[src/rtl/mac_arbiter.sv]
// Round-robin arbiter sharing one valid/ready multiply-accumulate unit between NREQ requesters.
// One transaction in flight; the result returns tagged with the owner's index.
module mac_arbiter #(
  parameter int unsigned SIZE = 3,
  parameter int unsigned NREQ = 4,
  localparam int unsigned ID_W = $clog2(NREQ)
) (
  input  logic                 clk,
  input  logic                 reset_n,
  input  logic [NREQ-1:0]      req_valid,
  input  logic [NREQ*SIZE-1:0] req_a,
  input  logic [NREQ*SIZE-1:0] req_b,
  input  logic [NREQ*SIZE-1:0] req_c,
  output logic [NREQ-1:0]      req_ready,
  output logic                 mac_valid,
  output logic [SIZE-1:0]      mac_a,
  output logic [SIZE-1:0]      mac_b,
  output logic [SIZE-1:0]      mac_c,
  input  logic                 mac_ready,
  input  logic [2*SIZE-1:0]    mac_out,
  output logic                 rsp_valid,
  output logic [ID_W-1:0]      rsp_id,
  output logic [2*SIZE-1:0]    rsp_data,
  input  logic                 rsp_ready
);

  localparam logic [1:0] IDLE  = 2'd0;
  localparam logic [1:0] ISSUE = 2'd1;
  localparam logic [1:0] WAIT  = 2'd2;
  localparam logic [1:0] RESP  = 2'd3;

  logic [1:0]      state;
  logic [1:0]      state_next;
  logic [ID_W-1:0] last_grant;
  logic [ID_W-1:0] sel_id;
  logic [ID_W-1:0] winner;
  logic [ID_W-1:0] cand;
  logic            found;
  logic            accept;
  logic            capture;
  logic            release_rsp;

  // Round-robin search starting just after the previous grant.
  always_comb begin
    winner = '0;
    found  = 1'b0;
    cand   = '0;
    for (int unsigned k = 1; k <= NREQ; k++) begin
      cand = ID_W'((32'(last_grant) + k) % NREQ);
      if (!found && req_valid[cand]) begin
        found  = 1'b1;
        winner = cand;
      end
    end
  end

  // Accept is offered only in IDLE and never while reset is held.
  always_comb begin
    req_ready = '0;
    if (state == IDLE && reset_n && found) req_ready[winner] = 1'b1;
  end

  assign accept = (state == IDLE) && found;

  always_ff @(posedge clk or negedge reset_n) begin
    if (!reset_n) state <= IDLE;
    else          state <= state_next;
  end

  always_comb begin
    state_next  = state;
    capture     = 1'b0;
    release_rsp = 1'b0;
    case (state)
      IDLE:  if (accept) state_next = ISSUE;
      ISSUE: begin
        if (mac_ready) begin
          capture    = 1'b1;
          state_next = RESP;
        end else begin
          state_next = WAIT;
        end
      end
      WAIT: begin
        if (mac_ready) begin
          capture    = 1'b1;
          state_next = RESP;
        end
      end
      RESP: begin
        if (rsp_ready) begin
          release_rsp = 1'b1;
          state_next  = IDLE;
        end
      end
      default: state_next = IDLE;
    endcase
  end

  // Operand issue and result capture; operands keep their last values between transactions.
  always_ff @(posedge clk or negedge reset_n) begin
    if (!reset_n) begin
      mac_valid  <= 1'b0;
      mac_a      <= '0;
      mac_b      <= '0;
      mac_c      <= '0;
      rsp_valid  <= 1'b0;
      rsp_id     <= '0;
      rsp_data   <= '0;
      sel_id     <= '0;
      last_grant <= ID_W'(NREQ - 1);
    end else begin
      if (accept) begin
        mac_valid  <= 1'b1;
        mac_a      <= req_a[32'(winner)*SIZE +: SIZE];
        mac_b      <= req_b[32'(winner)*SIZE +: SIZE];
        mac_c      <= req_c[32'(winner)*SIZE +: SIZE];
        sel_id     <= winner;
        last_grant <= winner;
      end
      if (capture) begin
        mac_valid <= 1'b0;
        rsp_valid <= 1'b1;
        rsp_id    <= sel_id;
        rsp_data  <= mac_out;
      end
      if (release_rsp) rsp_valid <= 1'b0;
    end
  end

endmodule
[config.mk]
export PLATFORM = ihp-sg13g2
export DESIGN_NAME = mac_arbiter
export DESIGN_NICKNAME = d
export VERILOG_FILES = /design/src/rtl/mac_arbiter.sv
export SDC_FILE = /design/constraint.sdc
export NUM_CORES = 1
export LEC_CHECK = 0
export ABC_AREA = 1
export BUFFER_PORTS_ARGS = -buffer_cell sg13g2_buf_2
export CELL_PAD_IN_SITES_DETAIL_PLACEMENT = 1
export CELL_PAD_IN_SITES_GLOBAL_PLACEMENT = 1
export CORE_ASPECT_RATIO = 1.75
export CORE_MARGIN = 24
export CORE_UTILIZATION = 37
export CTS_CLUSTER_DIAMETER = 30
export DETAILED_ROUTE_END_ITERATION = 6
export PLACE_DENSITY = 0.82
export SYNTH_ARGS = -nofsm -noshare
export SYNTH_HDL_FRONTEND = slang
export SYNTH_SLANG_ARGS = --single-unit
[constraint.sdc]
create_clock -name clk -period 1.6 [get_ports clk]
set_input_delay 0.24 -clock clk [delete_from_list [all_inputs] [get_ports clk]]
set_output_delay 0.24 -clock clk [all_outputs]
set_load 0.05 [all_outputs]
[Word-level counts from Yosys, hierarchy flattened]
Index checks and enable logic that the tools add are counted.
Storage, ports and cells
  register bits: 25
  input port bits: 50
  word-level logic and storage cells: 77
Cells by class
  add/subtract/negate cells: 4
  multiply operators: 1
  $lt $le $gt $ge: 6
  equality and inequality tests: 6
  shifts and indexed selects: 3
  muxes and demuxes: 32
  reduce and logical (&&, ||, !) cells: 15
Operator list (number)
  12-bit by 5-bit variable part select with 3-bit output: 3
  1-bit two-way mux: 18
  2-bit by 3-bit less-than comparator with 1-bit output (second input constant): 5
  2-bit two-way mux: 7
  1-bit binary-select mux with 2-bit select: 4
  2-bit case mux with 4 select lines: 1
  1-bit logical AND: 7
  2-bit != test (second input constant): 3
  2-bit by 1-bit adder with 2-bit output (second input constant): 2
  2-bit adder (second input constant): 2
  2-bit == test (second input constant): 2
  2-bit by 2-bit multiplier with 4-bit output (second input constant): 1
  4-bit two-way mux: 1
  2-bit nonzero test: 2
  1-bit zero test: 3
  3-bit AND reduction: 1
  1-bit demux with 2-bit select: 1
  2-bit by 1-bit == test with 1-bit output (second input constant): 1
  2-bit by 1-bit greater-or-equal comparator with 1-bit output (second input constant): 1
  2-bit zero test: 1
  2-bit OR reduction: 1

[Longest topological paths before layout]
Gate-level depths: netlist of run 1.
  word-level depth: 18
  gate-level depth with buffers: 14
  mapped depth without buffers: 14

[Worst setup path before layout of run 1]
Ideal clock, no wire load.
  path type: flip-flop to output port
  start point: register last_grant[0]
  end point: output req_ready[0]
  arrival: 1414 ps
  data required time: 1360 ps
  setup slack: -54 ps
  stages on the path, launching flop included: 10
  cell sequence: dfrbpq_1 > buf_16 > xor2_1 > nand2_2 > nand2_2 > nand2_2 > nand3_1 > nand2_2 > buf_4 > nor3_1
On the way
  longest elaborated chain between the ends: 18
RTL lines
  start: declaration: line 34  | logic [ID_W-1:0] last_grant;
  start signal: assignment: line 111  | last_grant <= ID_W'(NREQ - 1);
  start signal: assignment: line 119  | last_grant <= winner;
  2-bit by 1-bit adder with 2-bit output: line 49  | cand = ID_W'((32'(last_grant) + k) % NREQ);
  1-bit binary-select mux with 2-bit select: line 50  | if (!found && req_valid[cand]) begin
  1-bit two-way mux (not written as such): line 50
  1-bit two-way mux: line 50
  1-bit zero test: line 50
  1-bit logical AND: line 50
  1-bit two-way mux: line 50
  1-bit zero test: line 50
  (+2 left out)
  1-bit zero test: line 50
  1-bit logical AND: line 50
  2-bit two-way mux: line 50
  2-bit by 3-bit less-than comparator with 1-bit output (not written as such) / 2-bit by 1-bit greater-or-equal comparator with 1-bit output (equally long branches): line 60  | if (state == IDLE && reset_n && found) req_ready[winner] = 1'b1;
  1-bit logical AND (not written as such): line 60
  1-bit two-way mux (not written as such): line 60
  1-bit demux with 2-bit select: line 60
  4-bit two-way mux *: line 60
  end: declaration: line 14  | output logic [NREQ-1:0] req_ready,
Every way passes the cells marked *; elsewhere a longest branch is shown, timed or not. The select of a mux whose other input is x is not followed.

[Worst setup path after layout of run 1]
  start point: register last_grant[0]
  end point: output req_ready[3]
The elaborated chain is that of the path after synthesis.

==> flow_summary.toml, run 1 <==
[logic_synthesis]
syn-num-nets = 254
yosysMostFrequentCell = "nand3_1"
synth_top_area_share_pct = 41.7
syn_avg_cell_area_um2 = 14.4
synth_area_um2 = 2940
yosysTopAreaCell = "dfrbpq_1"
syn_inst = 204
ys.flop_type = "dfrbpq_1"
synth.distinct_cells = 26
yosysWarnings = 1
synthTopCellsByArea = "dfrbpq_1 (42%), nand3_1 (11%), nand2_1 (7.2%)"
netlist_top_cells_count = "nand3_1 (34), nand2_1 (29), dfrbpq_1 (25)"
synth-seq-cells = 25
yosysSeqAreaShare_pct = 41.7

[power]
power.switching_uw = 1790
sw_frac_of_total_pct = 43.1
internal-power_uw = 2360
p_leak_uw = 0.228
p_total_uw = 4140
p_per_area_nw_per_um2 = 1070
p_seq_share_pct = 33.8
pwr-share-clk_pct = 6.3
power_frac_comb_pct = 59.9
ir_worst_vdd_mv = 8.61

[placement]
hpwl_um = 6880
portBuffers = 72
place_congestion = 0.541
place_area_um2 = 3600
dp.cells = 286

[setup_path]
critical-path-max-stage-delay_ps = 220
start_kind = "register"
crit_fanout = 6
crit_top_cell = "nand2_2"
path_class = "register to output port"
reg2reg_slack_ps = 110
cp_cell_sequence = "buf_8, nand2_2, nand2_2, nor2_2, nand4_1, nand3_1, buf_4, nand2_2, nor2_2, buf_8"
cp_data_required_time_ps = 1360
cp.arrival_ps = 1300
crit_slowest_cell = "dfrbpq_2"
crit_path_end_kind = "output port"

[clock_network]
clock_sinks = 25
path_clk_slew_ps = 50
clock_latency_ps = 190
numCtsBuffers = 5
htreeDepth = 2
cts-root-buf = "buf_4"
cts_tree = "built"
clk_path_buf_depth = 2
hold_buffers = 0

[global_routing]
grtUsagemetal4_pct = 0
grtUsagemetal2_pct = 17.4
grt_pass1_vias = 1729
antenna_found_initial = 0
grt_use_total_pct = 5.81
grt_busiest_layer = "Metal2"
grt_first_pass_wirelength_um = 12400
grt_max_degree = 9
overflow = 0
grt_util_metal3_pct = 7.05

[floorplan]
chipHeight_um = 166
die_area_um2 = 19100
die_w_um = 115
rows = 30
core_um2 = 7620
num_io_pins = 73
start_util_pct = 38.5
nWellTaps = 0

[timing]
whs_ps = 241
worst_slew_pin_slew_ps = 222
fin_crit_sh_pct = 96.3
slew_headroom_pct = 91.2
hold_viol = 0
max_clock_freq_mhz = 649
finalSetupViolations = 0
final.setup_skew_ps = 5.41
drv_fanout = 0
fin_crit_ps = 1540
grt_setup_unrepaired = "true"
slew_viol_final = 0

[layout]
drive_gt1_share_pct = 40.2
n_antenna_cell = 0
finish.net_count = 350
finalNonFillerCells = 301
finalInstanceArea_um2 = 3880
syn_to_final_growth_pct = 32.0

[detailed_routing]
drc = 0
postRouteAntennaNets = 0
avgRoutedWirePerCell_um = 26.9
avgViaCountPerCell = 5.41
drt_iter0_markers = 100
vias = 1629
firstDrtPassIters = 4
drt_wl_total_um = 8090

[flow_run]
drv_cap = 0

[run_status]
status = "finished clean"

[worst_hold_path]
hold_class = "input pin to register"
## cells by family (layout without fill, tap and decap cells)
family | count (synthesis) | count (layout) | synth area share (%)
AND/OR/NAND/NOR | 138 | 138 | 41.7
flip-flops | 25 | 25 | 41.7
buffers and inverters | 19 | 116 | 6.61
AO/OA/AOI/OAI | 12 | 12 | 4.08
multiplexers | 8 | 8 | 4.94
XOR/XNOR | 2 | 2 | 0.988
## worst max-delay path, delay by kind of cell (launching register included)
family | cells | cell delay [ps]
buf+inv | 3 | 310
flops | 1 | 220
simple gates | 7 | 560
## power by group through the flow
stage | Combinational (uW) | Clock [uW] | Sequential [uW]
2_1_floorplan | 1370 | 0 | 1760
3_3_place_gp | 2230 | 0 | 1400
3_5_place_dp | 2270 | 0 | 1410
4_1_cts | 2350 | 268 | 1400
5_1_grt | 2730 | 292 | 1430
6_report | 2480 | 261 | 1400
## per-stage QoR
stage / utilization [%] / worst slack, ps / setup TNS [ps]
final: 50.9 / 59.0 / 0
after floorplan: - / -53.6 / -107
after CTS: 49.3 / 2.19 / 0
after global routing: 50.9 / -71.2 / -318
after detailed placement: 47.2 / 22.9 / 0
after global placement: 47.2 / 93.2 / 0
## state kept, by name, summed over array words and instances (netlist names)
register	count
mac_a	3
mac_c	3
rsp_valid	1
rsp_id	2
state	2
mac_b	3
sel_id	2
rsp_data	6
mac_valid	1
last_grant	2
## cells in the final DEF (no fill, tap or decap)
cell	count
nor2_1	18
xor2_1	1
nor2b_2	3
nand3b_1	1
a21o_1	3
a21oi_1	6
nor3_2	4
mux2_1	8
inv_4	1
buf_4	6
buf_8	6
buf_1	18
dfrbpq_1	23
buf_2	71
nand3_1	34
dfrbpq_2	2
nand4_1	1
nand2_2	18
inv_1	12
nor2b_1	17
o21ai_1	3
nor2_2	8
nand2b_1	6
inv_2	2
nand2_1	28
xnor2_1	1
## metal layers
layer   part of all wire (%)  wire, um
Metal3                    36      2880
Metal4                   1.6       127
Metal2                    63      5090
Metal5                     0         0
## final timing paths
kind	cells after the start	end	start
max in group asynchronous	3	rsp_id[0]	reset_n
setup / recovery	10	req_ready[3]	last_grant[0]
hold / removal	2	rsp_data[5]	mac_out[5]
min in group asynchronous	1	rsp_data[3]	reset_n
hold reg to reg	2	rsp_valid	rsp_valid
setup reg to reg	13	mac_b[1]	last_grant[0]
## area by class of cell
type,count,area (um^2)
timing repair buffer,96,931
fill,571,3740
sequential,25,1230
clock inverter,3,16.3
inverter,12,74.4
multi-input combinational,160,1550
clock buffer,5,72.6
## what timing repair did
action                     in CTS  in global routing
setup endpoints to repair       5                 12
setup buffers                   4                  3
pin swaps                       2                  4
gates resized for setup         9                 13
Power figures use the tool's default switching activity.
==> run 2, diff against run 1 <==
--- a/config.mk
+++ b/config.mk
@@ -10,11 +10,11 @@
 export CELL_PAD_IN_SITES_DETAIL_PLACEMENT = 1
 export CELL_PAD_IN_SITES_GLOBAL_PLACEMENT = 1
 export CORE_ASPECT_RATIO = 1.75
-export CORE_MARGIN = 24
-export CORE_UTILIZATION = 37
+export CORE_MARGIN = 20
+export CORE_UTILIZATION = 40
 export CTS_CLUSTER_DIAMETER = 30
 export DETAILED_ROUTE_END_ITERATION = 6
-export PLACE_DENSITY = 0.82
+export PLACE_DENSITY = 0.88
 export SYNTH_ARGS = -nofsm -noshare
 export SYNTH_HDL_FRONTEND = slang
 export SYNTH_SLANG_ARGS = --single-unit
==> constraint.sdc (replaced) <==
create_clock -name clk -period 1.9 [get_ports clk]
set_input_delay 0.285 -clock clk [delete_from_list [all_inputs] [get_ports clk]]
set_output_delay 0.285 -clock clk [all_outputs]
set_load 0.05 [all_outputs]
==> run 2 against run 1 <==
  * Cell count is 4.0% lower
  * Cell area down 5.5%
  * Power fell by 20%
  * First-iteration DRC count fell by 23%
  * Critical path type unchanged
  * Highest routed layer unchanged
  * Critical path depth shrank 2
==> flow_summary.toml, run 2 (synthesis results as in run 1) <==
[timing]
whs_ps = 277
worst_slew_pin_slew_ps = 267
fin_crit_ps = 1760
hold_viol = 0
final.setup_skew_ps = 3.84
finalSetupTns_ps = 0
max_clock_freq_mhz = 567
grt_setup_unrepaired = "false"
finalSetupViolations = 0
slew_headroom_pct = 89.4
drv_fanout = 0
fin_crit_sh_pct = 92.8
slew_viol_final = 0

[clock_network]
cts_resized = 0
clock_latency_ps = 200
cts_setup_buffers = 0
clk_path_buf_depth = 2
clock_sinks = 25
numCtsBuffers = 5
htreeDepth = 2
hold_buffers = 0
cts-root-buf = "buf_4"
path_clk_slew_ps = 50
cts_tree = "built"

[power]
p_per_area_nw_per_um2 = 899
p_leak_uw = 0.201
internal-power_uw = 1840
ir_worst_vdd_mv = 8.08
p_seq_share_pct = 35.7
power.switching_uw = 1450
power_frac_comb_pct = 57.5
sw_frac_of_total_pct = 44.2
pwr-share-clk_pct = 6.8

[detailed_routing]
avgRoutedWirePerCell_um = 26.3
drc = 0
drt_iter0_markers = 77
postRouteAntennaNets = 0
vias = 1588
avgViaCountPerCell = 5.49
firstDrtPassIters = 4
drt_wl_total_um = 7610

[setup_path]
cp_data_required_time_ps = 1620
crit_family = "simple AND/OR/NAND/NOR gates"
crit_buf_inv = 3
start_kind = "register"
cp.arrival_ps = 1480
critical-path-max-stage-delay_ps = 260
crit_fanout = 8
cp_cell_sequence = "buf_4, xor2_1, nand2_2, inv_1, o21ai_1, nand3_1, nor3_1, buf_2"
crit_slowest_cell = "nand3_1"
path_class = "register to output port"
crit_path_end_kind = "output port"

[floorplan]
chipHeight_um = 153
start_util_pct = 41.7
die_w_um = 105
rows = 29
nWellTaps = 0
num_io_pins = 73
die_area_um2 = 16100
core_um2 = 7050

[layout]
drive_gt1_share_pct = 38.1
layout_commonest_cell = "buf_2"
finish.net_count = 338
largest-register = "rsp_data"
syn_to_final_growth_pct = 24.8
n_antenna_cell = 0
finalInstanceArea_um2 = 3670
final_cell_mix = "buf_2 (72), nand3_1 (34), nand2_1 (29)"
largest_reg_flops = 6

[run_status]
status = "finished clean"

[global_routing]
grt_pass1_vias = 1664
overflow = 0
antenna_found_initial = 0
grt_use_total_pct = 6.92
grt_max_degree = 9
grt_first_pass_wirelength_um = 11800

[placement]
portBuffers = 72
place_congestion = 0.556
place_area_um2 = 3560
hpwl_um = 6510

[flow_run]
drv_cap = 0

[worst_hold_path]
hold_class = "input pin to register"
==> run 2: cell types whose count changed in the layout (fill, tap and decap cells not counted), moves of 2 or more <==
cell    change
nor2_1      +2
buf_8       -6
buf_1       -8
nor3_2      -3
nor2_2      -2
nor3_1      +3
==> run 2: per-layer routing <==
layer   wire (um)  global-route usage, %  part of all wire (%)  vias to the layer above
Metal1          -                      -                     -                      854
Metal2       4840                   21.3                    64                      720
Metal3       2670                   8.08                    35                       14
Metal4        104                      0                   1.4                        0
Metal5          0                      0                     0                        -
==> run 2: worst paths after layout <==
check | startpoint | end | slack (ps) | cells past startpoint
max | last_grant[0] | req_ready[1] | 140 | 8
max reg2reg | last_grant[0] | mac_a[1] | 280 | 12
min | mac_out[1] | rsp_data[1] | 280 | 2
min reg2reg | sel_id[1] | sel_id[1] | 310 | 1
max in group asynchronous | reset_n | last_grant[0] | 1080 | 3
min in group asynchronous | reset_n | mac_valid | 330 | 1
==> run 2: area by class of cell <==
type                            count  area [um^2]
Fill cell                         540         3390
Sequential cell                    25         1230
Clock inverter                      3         16.3
Inverter                           12         76.2
Multi-Input combinational cell    160         1520
Clock buffer                        5         72.6
Timing Repair Buffer               84          755
==> run 2: worst register-to-register path: stages (launching register included) <==
cell and delay [ps]:
dfrbpq_2 230, buf_4 140, xor2_1 100, nand2_2 60, inv_1 40, o21ai_1 110
nand3_1 260, buf_1 190, nor2_2 150, nand2_1 80, nand3_1 60, nor2b_1 40
nor2_1 50
==> run 2: power by group through the flow <==
stage               combinational, uW  clock [uW]  sequential [uW]
global route                     2070         251             1200
global placement                 1860           0             1170
floorplan                        1160           0             1480
finish                           1890         223             1180
CTS                              1900         224             1180
detailed placement               1900           0             1180
==> run 2: per-stage QoR <==
step | worst slack [ps] | utilization, % | cells | total power [uW]
2_1_floorplan | 201 | - | 204 | 2640
3_3_place_gp | 275 | 50.5 | 281 | 3030
3_5_place_dp | 232 | 50.5 | 281 | 3080
4_1_cts | 1.85 | 51.8 | 289 | 3310
5_1_grt | 2.31 | 52.0 | 289 | 3520
6_report | 138 | 52.0 | 289 | 3290
